File: config.mk
export PLATFORM = asap7
export DESIGN_NAME = mem_word_viewer
export DESIGN_NICKNAME = d
export VERILOG_FILES = /design/src/rtl/mem_viewer_pkg.sv /design/src/rtl/hex_to_7seg.sv /design/src/rtl/mem_word_viewer.sv
export SDC_FILE = /design/constraint.sdc
export NUM_CORES = 1
export LEC_CHECK = 0
export BUFFER_PORTS_ARGS = -buffer_cell BUFx4_ASAP7_75t_R
export CORE_ASPECT_RATIO = 0.6
export CORE_UTILIZATION = 30
export CORNER = BC
export CTS_CLUSTER_DIAMETER = 20
export DETAILED_ROUTE_END_ITERATION = 8
export SYNTH_ARGS = -nofsm -noshare
export SYNTH_HDL_FRONTEND = slang
export SYNTH_SLANG_ARGS = --single-unit
File: constraint.sdc
# times in ps, capacitances in fF
create_clock -name clk -period 350 [get_ports clk]
set_clock_uncertainty 20 [all_clocks]
set_input_delay 0 -clock clk [delete_from_list [all_inputs] [get_ports clk]]
set_output_delay 0 -clock clk [all_outputs]
set_load 3 [all_outputs]
File: src/rtl/mem_viewer_pkg.sv
// Shared types and constants for the memory word viewer: FSM states, widths,
// the timeout fill word and active-low {g,f,e,d,c,b,a} segment patterns.
package mem_viewer_pkg;

  typedef enum logic [1:0] {
    ST_IDLE    = 2'd0,
    ST_REQ     = 2'd1,
    ST_WAIT    = 2'd2,
    ST_CAPTURE = 2'd3
  } state_e;

  localparam int unsigned ADDR_W  = 16;
  localparam int unsigned WADDR_W = 14;
  localparam int unsigned SEG_W   = 7;
  localparam int unsigned NIB_W   = 4;
  localparam int unsigned CNT_W   = 16;

  localparam logic [31:0] DEAD_WORD = 32'hDEAD_DEAD;

  localparam logic [SEG_W-1:0] SEG_0 = 7'b1000000;
  localparam logic [SEG_W-1:0] SEG_1 = 7'b1111001;
  localparam logic [SEG_W-1:0] SEG_2 = 7'b0100100;
  localparam logic [SEG_W-1:0] SEG_3 = 7'b0110000;
  localparam logic [SEG_W-1:0] SEG_4 = 7'b0011001;
  localparam logic [SEG_W-1:0] SEG_5 = 7'b0010010;
  localparam logic [SEG_W-1:0] SEG_6 = 7'b0000010;
  localparam logic [SEG_W-1:0] SEG_7 = 7'b1111000;
  localparam logic [SEG_W-1:0] SEG_8 = 7'b0000000;
  localparam logic [SEG_W-1:0] SEG_9 = 7'b0010000;
  localparam logic [SEG_W-1:0] SEG_A = 7'b0001000;
  localparam logic [SEG_W-1:0] SEG_B = 7'b0000011;
  localparam logic [SEG_W-1:0] SEG_C = 7'b1000110;
  localparam logic [SEG_W-1:0] SEG_D = 7'b0100001;
  localparam logic [SEG_W-1:0] SEG_E = 7'b0000110;
  localparam logic [SEG_W-1:0] SEG_F = 7'b0001110;

endpackage

File: src/rtl/hex_to_7seg.sv
// One hex digit to an active-low {g,f,e,d,c,b,a} seven-segment pattern.
module hex_to_7seg
  import mem_viewer_pkg::*;
(
  input  logic [NIB_W-1:0] nib,
  output logic [SEG_W-1:0] seg
);

  always_comb begin
    seg = SEG_0;
    case (nib)
      4'h0: seg = SEG_0;
      4'h1: seg = SEG_1;
      4'h2: seg = SEG_2;
      4'h3: seg = SEG_3;
      4'h4: seg = SEG_4;
      4'h5: seg = SEG_5;
      4'h6: seg = SEG_6;
      4'h7: seg = SEG_7;
      4'h8: seg = SEG_8;
      4'h9: seg = SEG_9;
      4'hA: seg = SEG_A;
      4'hB: seg = SEG_B;
      4'hC: seg = SEG_C;
      4'hD: seg = SEG_D;
      4'hE: seg = SEG_E;
      4'hF: seg = SEG_F;
    endcase
  end

endmodule

File: src/rtl/mem_word_viewer.sv
// Fetches the memory word under the stepped byte address and shows half of it
// plus the low word-address byte on six digits. Define MEM_VIEWER_TIMEOUT_EN
// to abandon reads that stall in WAIT and flag err.
module mem_word_viewer
  import mem_viewer_pkg::*;
#(
  parameter int unsigned TIMEOUT_CYCLES = 1024,
  parameter int unsigned DATA_W         = 32
) (
  input  logic               clk,
  input  logic               rst,
  input  logic [ADDR_W-1:0]  address,
  input  logic               sel_high,
  output logic               rd_req,
  output logic [WADDR_W-1:0] rd_addr,
  input  logic               rd_ready,
  input  logic               rd_valid,
  input  logic [DATA_W-1:0]  rd_data,
  output logic [SEG_W-1:0]   hex0,
  output logic [SEG_W-1:0]   hex1,
  output logic [SEG_W-1:0]   hex2,
  output logic [SEG_W-1:0]   hex3,
  output logic [SEG_W-1:0]   hex4,
  output logic [SEG_W-1:0]   hex5,
  output logic               busy,
  output logic               err
);

  localparam int unsigned HALF_W = DATA_W / 2;

  state_e             state;
  logic [WADDR_W-1:0] last_addr;
  logic               pending;
  logic [DATA_W-1:0]  data_reg;
  logic [WADDR_W-1:0] word_addr;
  logic [HALF_W-1:0]  disp_half;
  logic [1:0]         byte_off_unused;
  logic [CNT_W-1:0]   timeout_cfg_unused;

  assign word_addr          = address[ADDR_W-1:2];
  assign byte_off_unused    = address[1:0];
  assign timeout_cfg_unused = CNT_W'(TIMEOUT_CYCLES);
  assign rd_addr            = last_addr;

`ifdef MEM_VIEWER_TIMEOUT_EN
  localparam logic [CNT_W-1:0] TIMEOUT_LAST = CNT_W'(TIMEOUT_CYCLES - 1);
  logic [CNT_W-1:0] wait_cnt;
  logic             err_q;
  assign err = err_q;
`else
  assign err = 1'b0;
`endif

  // Fetch sequencer; pending remembers any word change seen while busy.
  always_ff @(posedge clk) begin
    if (rst) begin
      state     <= ST_IDLE;
      rd_req    <= 1'b0;
      busy      <= 1'b0;
      last_addr <= '0;
      pending   <= 1'b1;
      data_reg  <= '0;
`ifdef MEM_VIEWER_TIMEOUT_EN
      wait_cnt  <= '0;
      err_q     <= 1'b0;
`endif
    end else begin
      if (state != ST_IDLE && word_addr != last_addr) begin
        pending <= 1'b1;
      end
      unique case (state)
        ST_IDLE: begin
          if (pending || word_addr != last_addr) begin
            state     <= ST_REQ;
            last_addr <= word_addr;
            pending   <= 1'b0;
            rd_req    <= 1'b1;
            busy      <= 1'b1;
          end
        end
        ST_REQ: begin
          if (rd_ready) begin
            state  <= ST_WAIT;
            rd_req <= 1'b0;
`ifdef MEM_VIEWER_TIMEOUT_EN
            wait_cnt <= '0;
`endif
          end
        end
        ST_WAIT: begin
          if (rd_valid) begin
            data_reg <= rd_data;
            state    <= ST_CAPTURE;
`ifdef MEM_VIEWER_TIMEOUT_EN
            err_q    <= 1'b0;
          end else if (wait_cnt == TIMEOUT_LAST) begin
            data_reg <= DATA_W'(DEAD_WORD);
            err_q    <= 1'b1;
            state    <= ST_IDLE;
            busy     <= 1'b0;
          end else begin
            wait_cnt <= wait_cnt + CNT_W'(1);
`endif
          end
        end
        ST_CAPTURE: begin
          state <= ST_IDLE;
          busy  <= 1'b0;
        end
        default: begin
          state  <= ST_IDLE;
          rd_req <= 1'b0;
          busy   <= 1'b0;
        end
      endcase
    end
  end

  // Half select is deliberately unregistered so the toggle is immediate.
  assign disp_half = sel_high ? data_reg[DATA_W-1 -: HALF_W] : data_reg[HALF_W-1:0];

  hex_to_7seg u_hex0 (.nib(disp_half[3:0]),   .seg(hex0));
  hex_to_7seg u_hex1 (.nib(disp_half[7:4]),   .seg(hex1));
  hex_to_7seg u_hex2 (.nib(disp_half[11:8]),  .seg(hex2));
  hex_to_7seg u_hex3 (.nib(disp_half[15:12]), .seg(hex3));
  hex_to_7seg u_hex4 (.nib(last_addr[3:0]),   .seg(hex4));
  hex_to_7seg u_hex5 (.nib(last_addr[7:4]),   .seg(hex5));

endmodule
==> Yosys cells after proc, flatten, opt, wreduce, memory -nomap -nowiden <==
Memory sizes are Yosys's and may differ from the RTL's. A register that Yosys moved wholly into a read port is not among the register bits.
Index checks and enable logic that the tools add are counted.
{ "classes": {"n_eq_ne": 7, "n_reduce_logical": 11, "mux": 16} }
{ "ops": {"columns": ["operator", "n"], "rows": [
  ["16-bit 2-to-1 mux", 1],
  ["4-bit 2-to-1 mux", 4],
  ["14-bit != test", 1],
  ["2-bit case mux with 4 select lines", 1],
  ["2-bit 2-to-1 mux", 3],
  ["2-bit != test, second input constant", 3],
  ["2-bit AND reduction", 3],
  ["3-bit AND reduction", 2],
  ["2-bit nonzero test", 3],
  ["1-bit 2-to-1 mux", 5],
  ["2-bit equality test, second input constant", 2],
  ["1-bit case mux with 2 select lines", 2],
  ["2-bit by 1-bit equality test with 1-bit output, second input constant", 1],
  ["2-bit logical NOT", 1],
  ["1-bit logical AND", 1],
  ["1-bit logical OR", 1]
]} }
{ "word_totals": {"rom_bits": 672, "elab_cells": 46, "memories": 6, "input_bits": 53, "ff_bits": 51} }
{ "memory_table": {"columns": ["name", "words", "word_bits", "rd", "rd_ports_with_merged_regs", "wr", "line_no", "rtl"], "rows": [
  ["(no name shown)", 16, 7, 1, 0, 0, "hex_to_7seg.sv:11", "case (nib)"],
  ["(no name shown)", 16, 7, 1, 0, 0, "hex_to_7seg.sv:11", null],
  ["(no name shown)", 16, 7, 1, 0, 0, "hex_to_7seg.sv:11", null],
  ["(no name shown)", 16, 7, 1, 0, 0, "hex_to_7seg.sv:11", null],
  ["(no name shown)", 16, 7, 1, 1, 0, "hex_to_7seg.sv:11", null],
  ["(no name shown)", 16, 7, 1, 1, 0, "hex_to_7seg.sv:11", null]
]} }

==> Logic depth before layout (Yosys ltp) <==
Gate-level depths: netlist of the first run.
{ "logic_depth": {"depth_word": 5, "ltp_mapped": 9, "mapped_depth_nobuf": 8} }

==> By module <==
From an unflattened synthesis of the first run, not the netlist that was laid out.
{ "unflattened": {"hier_cells": 480, "area_unflattened_um2": 57.474} }
{ "modules_own_cells": {"columns": ["mod", "area_per_inst_um2", "seq_area_each_um2", "instances", "cells_each"], "rows": [
  ["mem_word_viewer", 36.158, 14.872, 1, 268],
  ["hex_to_7seg (u_hex1 ...)", 3.747, 0.000, 4, 37],
  ["hex_to_7seg (u_hex0 ...)", 3.164, 0.000, 2, 32]
]} }

==> Worst setup path before layout of the first run <==
OpenSTA, ideal clock, no wires.
{ "synth_path": {"path_type": "register to register", "start": "register last_addr[1] (netlist: rd_addr[1])", "end": "register, netlist name u_hex4.seg[0]", "required_ps": 314.6, "period_less_slack_ps": 289.5, "t_arrival_ps": 254.2, "stages_incl_launch_ff": 9, "setup_slack_ps": 60.5, "path_buffers": 1, "setup_ps": 15.4, "path_cell_list": "DFFHQNx1 -> XNOR2x2 -> OR4x1 -> OR5x2 -> BUFx3 -> AO21x2 -> OA211x2 -> OR4x1 -> OAI21x1"} }
{ "synth_via": {"elab_chain_cells": 5} }
{ "synth_lines": {"columns": ["element", "line_no", "rtl"], "rows": [
  ["start: declaration", "mem_word_viewer.sv:32", "logic [WADDR_W-1:0] last_addr;"],
  ["start signal: assignment", "mem_word_viewer.sv:75", "last_addr <= word_addr;"],
  ["14-bit != test", "mem_word_viewer.sv:73", "if (pending || word_addr != last_addr) begin"],
  ["1-bit logical OR", "mem_word_viewer.sv:73", null],
  ["2-bit AND reduction (no line)", null, null],
  ["4-bit 2-to-1 mux (no line) * (2 in series)", null, null]
]} }
Every way passes the cells marked *; elsewhere a longest branch is shown, timed or not.
A chain may end at the register's enable or synchronous reset.

==> Worst setup path in the final report of the first run <==
{ "layout_path": {"start": "register last_addr[1] (netlist: rd_addr[1])", "end": "register, netlist name u_hex5.seg[4]"} }
{ "layout_via": {"elab_chain_cells": 5} }
{ "layout_lines": {"columns": ["element", "line_no"], "rows": [
  ["14-bit != test", "mem_word_viewer.sv:73"],
  ["1-bit logical OR", "mem_word_viewer.sv:73"],
  ["2-bit AND reduction (no line)", null],
  ["4-bit 2-to-1 mux (no line) (2 in series)", null]
]} }
Every way passes these cells.

==> results of run 1 <==
[power breakdown]
part	leakage, nW	internal [mW]	switching [mW]	total (mW)
Combinational	45.1	0.200	0.154	0.354
Sequential	10.5	0.311	0.0158	0.327
Clock	2.23	0.187	0.110	0.297
Total	57.9	0.698	0.279	0.978
[layout make-up]
cell class	instances	area (um2)
clock buffers	15	2.45
clock inverters	1	0.0729
fillers	995	110
inverters	53	2.43
multi-input cells	353	37.4
flip-flops and latches	65	19.0
well taps	80	2.33
tie cells	1	0.0437
repair buffers	293	24.7
[per-layer routing]
| layer | share of wire | vias up |
|---|---|---|
| M7 | 0 | - |
| M6 | 0 | 0 |
| M5 | 0.044 | 2 |
| M4 | 0.090 | 87 |
| M3 | 0.43 | 300 |
| M2 | 0.43 | 3037 |
| M1 | - | 2312 |
[cell families (layout without fill, tap and decap cells)]
group | count (synthesis) | after routing | share of synthesized area
AOI/OAI and AO/OA | 176 | 176 | 0.310
xor gates and xnor gates | 28 | 28 | 0.0737
adders and majority gates | 4 | 4 | 0.00859
buffers and inverters | 84 | 362 | 0.0785
DFF | 65 | 65 | 0.310
other | 1 | 1 | 0.000716
and+or+nand+nor | 145 | 145 | 0.218
[path summary, 6_finish.rpt]
check,slack (ps),end,start,cells past startpoint
setup / recovery,33,u_hex5.seg[4],rd_addr[1],9
hold / removal,1,u_hex5.seg[2],address[9],6
setup reg to reg,33,u_hex5.seg[4],rd_addr[1],9
hold reg to reg,39,busy,busy,3
[layout by cell type, fill, tap and decap left out, types with 12 or more instances in the layout]
cell,instances
AND2x2,37
AND3x1,20
AO21x1,65
AO32x1,15
AOI21x1,14
BUFx2,180
BUFx4,117
DFFHQNx1,65
INVx1,49
NAND2x1,42
OA211x2,44
OA21x2,12
XNOR2x2,16
[stage by stage]
stage | setup slack (ps) | area, um2 | cells | utilization | hold WS, ps
2_1_floorplan | 60.5 | 61.1 | 503 | - | -8.92
3_3_place_gp | 45.4 | 72.8 | 666 | 0.367 | 2.18
3_5_place_dp | 40.7 | 72.8 | 666 | 0.367 | 1.76
4_1_cts | 36.2 | 85.4 | 820 | 0.431 | -13.4
5_1_grt | 27.0 | 88.4 | 861 | 0.446 | 0.154
6_report | 33.4 | 88.4 | 861 | 0.446 | 1.42
[tightest hold or removal path, stage by stage]
cell and delay, ps:
BUFx2 10, BUFx4 19, INVx1 6, OR4x1 16, AOI21x1 13, AO32x1 16
[timing repair]
item | in CTS | in global routing
hold buffers | 138 | 41
endpoints found under the hold margin | 63 | 45
endpoints found under the setup margin | 0 | 0
==> reports/results.ini, run 1 <==
[critical_path]
criticalPathCategory = register to register
arrival_ps = 343
crit_path_max_incr_delay_ps = 56
cp-start-kind = register
critPathBufInv = 2
cp.required_ps = 376
path_cells = XNOR2x2 > OR4x1 > OR5x2 > AO21x1 > NAND2x2 > INVx2 > AO21x1 > AO32x1 > BUFx2
crit_path_top_delay_cell = OR5x2
crit_family = simple AND/OR/NAND/NOR gates
end_kind = register
path_common_cell = AO21x1
crit_fanout = 15

[timing]
finalHoldViolations = 0
worst_slew_pin_slew_ps = 132
setup_viol = 0
slew_headroom = 0.587
period_minus_slack_ps = 317
final.setup.tns_ps = 0
max_freq_mhz = 3160
post-route-period-util = 0.905
rsz0062_at_grt = no
slew_violations = 0

[grt]
grt_pass1_vias = 5331
grt_use_m2 = 0.176
globalRouteTotalUtil = 0.0712
grt_max_degree = 26
busiest_layer = M2
gr-total-overflow = 0
m4_usage = 0.0285
grt_use_m3 = 0.122
grt_pass1_wl_mm = 2.49

[logic_synthesis]
synthCells = 503
synth_ff_type = DFFHQNx1
syn_area_um2 = 61.1
ys_top_cells_by_count = 65 x AO21x1, 65 x DFFHQNx1, 49 x INVx1
ys_ff_latch = 65
synth.top_cells.by_area = DFFHQNx1 31%, AO21x1 9.3%, OA211x2 8.4%
synth_top_cell_area_share = 0.310
syn_nets = 556
ys_types = 41
yosysTopAreaCell = DFFHQNx1
seq_area_frac_synth = 0.310
synth.avg_cell_area_um2 = 0.121
synth_warnings = 1
synthArstFlopShare = 0

[cts]
postCtsSetupBuffers = 0
cts_tree = built
clk_pin_slew_ps = 18
cts_max_level = 3
cts_root_buf = BUFx4
cts_buffers = 9
cts_resized = 0
cts_sinks = 65
clockBufferDepth = 2
clk_latency_ps = 47

[die]
start_util = 0.308
coreArea_um2 = 198
die_area_um2 = 267
io_pins = 112
die_h_um = 13.1
die_w_um = 20.4
rows = 40

[route]
via_per_inst = 6.66
route.vias.total = 5738
dr_wl_m4_um = 141
drt_pass1_iterations = 4
m2Wirelength_um = 682
wirelength_mm = 1.57
post_drt_wl_per_cell_um = 1.82
drc = 0
m3_wirelength_um = 674
antenna_left = 0
first_iter_violations = 123

[placed_design]
portBuffers = 108
gp_congestion = 0.552
hpwl_mm = 1.12

[power_and_ir_drop]
power_density_nw_per_um2 = 11100
total_power_mw = 0.978
ir_drop_mv = 2.77
p_leak_nw = 57.9

[finish]
drive_above_1_share = 0.581
nNetsFinal = 829
largest_register_ffs = 32
area_delta_synth_final_pct = 44.6
n_antenna_cell = 0

[status]
outcome = finished, final reports clean

[worst_hold_path]
hold_path.class = input pin to register

[run]
drv_cap = 0

Power figures use the tool's default switching activity.
==> run 2: changes to the inputs <==
--- a/config.mk
+++ b/config.mk
@@ -11,6 +11,8 @@
 export CORNER = BC
 export CTS_CLUSTER_DIAMETER = 20
 export DETAILED_ROUTE_END_ITERATION = 8
+export PLACE_DENSITY_LB_ADDON = 0.05
+export RECOVER_POWER = 100
 export SYNTH_ARGS = -nofsm -noshare
 export SYNTH_HDL_FRONTEND = slang
 export SYNTH_SLANG_ARGS = --single-unit
==> reports/results.ini, run 2 (synthesized netlist as in run 1, its figures left out) <==
[status]
outcome = finished, final reports clean

[finish]
post-route-util = 0.439  ; -0.00632
final_cell_mix = 185 x BUFx2, 116 x BUFx4, 66 x AO21x1
multi_input_area_um2 = 37.2  ; -0.43%
area_delta_synth_final_pct = 42.6
nNetsFinal = 829  ; unchanged
nFillCells = 1048  ; +5.3%
n_antenna_cell = 0  ; unchanged
regArea_um2 = 19.0  ; unchanged
drive_above_1_share = 0.575  ; -0.00640
largest_register_ffs = 32  ; unchanged
final_common_cell = BUFx2

[route]
via_per_inst = 6.64  ; -0.33%
drt_pass1_iterations = 3  ; -1
route.vias.total = 5719  ; -0.33%
first_iter_violations = 166  ; +35%
post_drt_wl_per_cell_um = 1.87  ; +2.6%
antenna_left = 0  ; unchanged
drc = 0  ; unchanged
wirelength_mm = 1.61  ; +2.6%

[critical_path]
crit_path_top_delay_cell = OR5x1
r2r-end = u_hex5.seg[4]
r2r_start = rd_addr[1]
arrival_ps = 354  ; +11 ps
end_kind = register
path_cells = XNOR2x2 > OR4x1 > OR5x1 > AO21x1 > NAND2x2 > INVx2 > AO21x1 > AO32x1 > BUFx2
criticalPathCategory = register to register
worstSetupPathDepth = 9  ; unchanged
cp.required_ps = 376  ; about the same
crit_fanout = 15  ; unchanged
r2r_slack_ps = 22  ; -11 ps
reg2reg_depth = 9  ; unchanged
cp-start-kind = register
crit_path_max_incr_delay_ps = 63  ; +7 ps
path_common_cell = AO21x1
critPathBufInv = 2  ; unchanged
crit_family = simple AND/OR/NAND/NOR gates

[power_and_ir_drop]
p_leak_nw = 56.1  ; -3.1%
power_density_nw_per_um2 = 10100  ; -8.3%
ir_drop_mv = 2.26  ; -18%

[timing]
rsz0062_at_grt = no
post-route-period-util = 0.937  ; +0.0327
finalHoldViolations = 0  ; unchanged
slew_headroom = 0.588  ; about the same
final.setup.tns_ps = 0  ; unchanged
period_minus_slack_ps = 328  ; +11.4 ps
max_freq_mhz = 3050  ; -3.5%
worst_slew_pin_slew_ps = 132  ; -0.180 ps
setup_viol = 0  ; unchanged
slew_violations = 0  ; unchanged

[die]
start_util = 0.308  ; unchanged
io_pins = 112  ; unchanged
die_area_um2 = 267  ; unchanged
coreArea_um2 = 198  ; unchanged
die_w_um = 20.4  ; unchanged
rows = 40  ; unchanged
die_h_um = 13.1  ; unchanged

[cts]
clockBufferDepth = 2  ; unchanged
cts_resized = 0  ; unchanged
clk_pin_slew_ps = 17  ; about the same
cts_tree = built
postCtsHoldBufs = 138  ; unchanged
cts_max_level = 3  ; unchanged
cts_buffers = 9  ; unchanged
cts_root_buf = BUFx4
cts_sinks = 65  ; unchanged
postCtsSetupBuffers = 0  ; unchanged
clk_latency_ps = 47  ; about the same

[placed_design]
hpwl_mm = 1.13  ; +1.1%
gp_congestion = 0.533  ; -3.5%
portBuffers = 108  ; unchanged

[grt]
grt_max_degree = 31  ; +19%
grt_pass1_wl_mm = 2.49  ; +0.20%
globalRouteTotalUtil = 0.0728  ; +0.00163
gr-total-overflow = 0  ; unchanged
grt_pass1_vias = 5187  ; -2.7%

[worst_hold_path]
hold_path.class = input pin to register
holdPathEnd = rd_addr[6]
hold_depth = 5  ; -1
min-delay-start = address[8]

[run]
drv_cap = 0  ; unchanged

[run 2: metrics by stage]
stage | hold WS [ps] | std cells | total power, mW | setup WS (ps) | area (um2)
2_1_floorplan | -8.92 | 503 | 0.557 | 60.5 | 61.1
3_3_place_gp | 2.41 | 666 | 0.647 | 44.0 | 72.7
3_5_place_dp | 2.35 | 666 | 0.648 | 42.1 | 72.7
4_1_cts | -12.9 | 820 | 0.881 | 37.5 | 84.4
5_1_grt | 0.591 | 861 | 0.913 | 15.0 | 87.1
6_report | 1.07 | 861 | 0.884 | 22.0 | 87.1
[run 2: layout make-up]
class,instances,area share
clock buffers,15,0.0181
clock inverters,1,0.000837
inverters,53,0.0278
multi-input cells,353,0.427
flip-flops and latches,65,0.218
well taps,80,0.0268
tie cells,1,0.000502
repair buffers,293,0.281
[run 2: metal layers]
layer	track usage	wire, um
M2	0.189	756
M3	0.118	651
M4	0.0288	142
M5	0.0223	58
M6	0	0
M7	0	0
[run 2: worst max-delay path by stage]
stage / from / to / slack, ps
floorplan: rd_addr[1] / u_hex4.seg[0] / 60
global placement: rd_addr[1] / u_hex5.seg[3] / 44
detailed placement: rd_addr[2] / u_hex5.seg[3] / 42
CTS: rd_addr[2] / u_hex5.seg[4] / 38
global route: rd_addr[1] / u_hex5.seg[4] / 15
finish: rd_addr[1] / u_hex5.seg[4] / 22
[run 2: power by group]
| group | internal (mW) | switching (mW) | leakage [nW] |
|---|---|---|---|
| clock network | 0.100 | 0.104 | 1.21 |
| logic | 0.199 | 0.154 | 44.4 |
| registers | 0.311 | 0.0156 | 10.5 |
[run 2: tightest hold or removal path, delay by kind of cell]
kind / cells / cell delay (ps)
AO/OA/AOI/OAI: 1 / 26
AND/OR/NAND/NOR: 1 / 8
buffers and inverters: 3 / 44
==> run 3: changes to the inputs <==
--- a/config.mk
+++ b/config.mk
@@ -11,8 +11,11 @@
 export CORNER = BC
 export CTS_CLUSTER_DIAMETER = 20
 export DETAILED_ROUTE_END_ITERATION = 8
+export MAX_ROUTING_LAYER = M5
 export PLACE_DENSITY_LB_ADDON = 0.05
 export RECOVER_POWER = 100
 export SYNTH_ARGS = -nofsm -noshare
 export SYNTH_HDL_FRONTEND = slang
+export SYNTH_HIERARCHICAL = 1
+export SYNTH_MINIMUM_KEEP_SIZE = 0
 export SYNTH_SLANG_ARGS = --single-unit
==> reports/results.ini, run 3 <==
[status]
outcome = finished, violations left
violations = hold timing

[power_and_ir_drop]
power_density_nw_per_um2 = 9540  ; -6.0%
power.internal_mw = 0.507  ; -17%
switching_power_mw = 0.268  ; -1.9%
p_leak_nw = 53.5  ; -4.6%
ir_drop_mv = 2.09  ; -7.8%
p_comb_frac = 0.492  ; +0.093
seqPwrFrac = 0.330  ; -0.040
sw_frac_of_total = 0.346  ; +0.0365
p_clk_frac = 0.178  ; -0.054

[route]
drt_pass1_iterations = 4  ; +1
antenna_left = 0  ; unchanged
first_iter_violations = 151  ; -9.0%
post_drt_wl_per_cell_um = 1.70  ; -9.1%
via_per_inst = 6.33  ; -4.7%
wirelength_mm = 1.42  ; -12%
m3_wirelength_um = 629  ; -3.4%
route.vias.total = 5278  ; -7.7%
m2Wirelength_um = 650  ; -14%
dr_wl_m4_um = 86  ; -39%
drc = 0  ; unchanged

[timing]
slew_violations = 0  ; unchanged
timing.hold.ws_ps = -0.363  ; -1.44 ps
post-route-period-util = 0.732  ; -0.206
period_minus_slack_ps = 256  ; -72.0 ps
slew_headroom = 0.571  ; -0.0166
final.setup.tns_ps = 0  ; unchanged
max_freq_mhz = 3910  ; +28%
rsz0062_at_grt = no
worst_slew_pin_slew_ps = 137  ; +5.31 ps
setup_viol = 0  ; unchanged
finalHoldViolations = 1  ; +1

[logic_synthesis]
ys_types = 38  ; -7.3%
ys_top_cells_by_count = 52 x AO21x1, 51 x DFFHQNx1, 44 x INVx1, 44 x NAND2x1
synth_warnings = 38  ; +37
synth_top_cell_area_share = 0.259  ; -0.0514
seq_area_frac_synth = 0.259  ; -0.0514
synthArstFlopShare = 0  ; unchanged
synth.avg_cell_area_um2 = 0.120  ; -1.4%
syn_area_um2 = 57.5  ; -5.9%
syn_nets = 533  ; -4.1%
synth.top_cells.by_area = DFFHQNx1 26%, AO21x1 7.9%, NAND2x1 6.7%
yosysTopAreaCell = DFFHQNx1
synth_ff_type = DFFHQNx1
synthCells = 480  ; -4.6%
ys_ff_latch = 51  ; -22%
synth.most_common_cell = AO21x1

[finish]
regArea_um2 = 14.9  ; -22%
multi_input_area_um2 = 34.3  ; -7.8%
final_cell_mix = 200 x BUFx2, 113 x BUFx4, 53 x INVx1
area_delta_synth_final_pct = 41.5
nNetsFinal = 808  ; -2.5%
instances_no_fill = 834  ; -3.1%
drive_above_1_share = 0.583  ; +0.00843
n_antenna_cell = 0  ; unchanged
nFillCells = 1013  ; -3.3%
final_common_cell = BUFx2
largest_register_ffs = 32  ; unchanged

[die]
io_pins = 112  ; unchanged
start_util = 0.306  ; -0.00187
die_w_um = 19.9  ; -2.7%
coreArea_um2 = 188  ; -5.4%
die_area_um2 = 253  ; -5.2%
rows = 39  ; -2.5%
die_h_um = 12.7  ; -2.6%

[placed_design]
dp.cells = 628  ; -5.7%
portBuffers = 108  ; unchanged
hpwl_um = 959  ; -15%
gp_congestion = 0.553  ; +3.7%

[cts]
cts_buffers = 5  ; -4
cts_sinks = 51  ; -22%
cts_root_buf = BUFx4
clk_latency_ps = 45  ; -2 ps
clk_pin_slew_ps = 25  ; +8 ps
cts_max_level = 2  ; -1
clockBufferDepth = 2  ; unchanged
cts_resized = 0  ; unchanged
cts_tree = built
postCtsSetupBuffers = 0  ; unchanged

[critical_path]
crit_path_top_delay_cell = DFFHQNx1
crit_fanout = 8  ; -7
cp.required_ps = 330  ; -46 ps
path_cells = NAND2x1 > OA21x2 > INVx1 > AND2x4 > AO32x1 > AO21x2 > BUFx4
end_kind = primary output
cp-start-kind = register
arrival_ps = 236  ; -118 ps
criticalPathCategory = register to primary output
crit_path_max_incr_delay_ps = 45  ; -18 ps

[run]
drv_cap = 0  ; unchanged

[grt]
grt_max_degree = 34  ; +9.7%
grt_pass1_vias = 4864  ; -6.2%
grt_pass1_wl_mm = 2.22  ; -11%
gr-total-overflow = 0  ; unchanged
globalRouteTotalUtil = 0.0856  ; +0.0128

[worst_hold_path]
hold_path.class = input pin to register

==> run 3: layout make-up <==
cell class,instances,area share
multi-input combinational,323,0.422
timing repair buffer,309,0.316
sequential,51,0.183
inverter,64,0.0396
tap,78,0.0280
clock buffer,6,0.00914
clock inverter,2,0.00215
tie,1,0.000538
==> run 3: repair_timing <==
action                                  4_1_cts  5_1_grt
endpoints found under the setup margin        0        0
hold buffers                                130       68
hold endpoints to repair                     51       34
==> run 3: kinds of logic (layout without fill, tap and decap cells) <==
kind of cell,count (synthesis),count (layout),share of synthesized area
AO/OA/AOI/OAI,153,153,0.308
AND/OR/NAND/NOR,154,154,0.247
buffers and inverters,105,381,0.144
adder cells (fa/ha/maj),6,6,0.0137
other,1,1,0.000761
XOR/XNOR,10,10,0.0282
flip-flops,51,51,0.259
==> run 3: stage by stage <==
| stage | hold WS, ps | area (um2) | power (mW) | utilization | setup WS (ps) |
|---|---|---|---|---|---|
| finish | -0.363 | 81.3 | 0.776 | 0.433 | 94.0 |
| global route | 0.367 | 81.3 | 0.802 | 0.433 | 86.5 |
| CTS | -41.8 | 76.9 | 0.765 | 0.410 | 103 |
| detailed placement | 6.82 | 66.5 | 0.597 | 0.354 | 117 |
| global placement | 6.26 | 66.5 | 0.596 | 0.354 | 118 |
| floorplan | -12.7 | 57.5 | 0.516 | - | 137 |
==> run 3: critical path, delay by kind of cell, from the launching register on <==
family | cells | cell delay (ps)
AOI/OAI and AO/OA | 3 | 66
buffers and inverters | 2 | 41
DFF | 1 | 45
and+or+nand+nor | 2 | 35
==> run 3: worst paths after layout <==
kind	start	to	slack, ps	depth (start not counted)
setup / recovery	data_reg[18]	hex0[0]	94	7
hold / removal	rd_valid	data_reg[2]	-0.4	4
setup reg to reg	rd_addr[7]	rd_addr[13]	105	6
hold reg to reg	busy	busy	27	2
==> run 3: layer usage <==
metal,part of all wire,global-route usage
M4,0.061,0.0176
M7,0,-
M5,0.035,0.0182
M2,0.46,0.165
M6,0,-
M3,0.44,0.120
==> run 3: power groups by stage <==
stage	Clock [mW]	Combinational, mW	Sequential [mW]
after global placement	0	0.332	0.264
after CTS	0.139	0.370	0.256
after detailed placement	0	0.332	0.264
after global routing	0.145	0.400	0.257
final	0.138	0.382	0.256
after floorplan	0	0.254	0.263
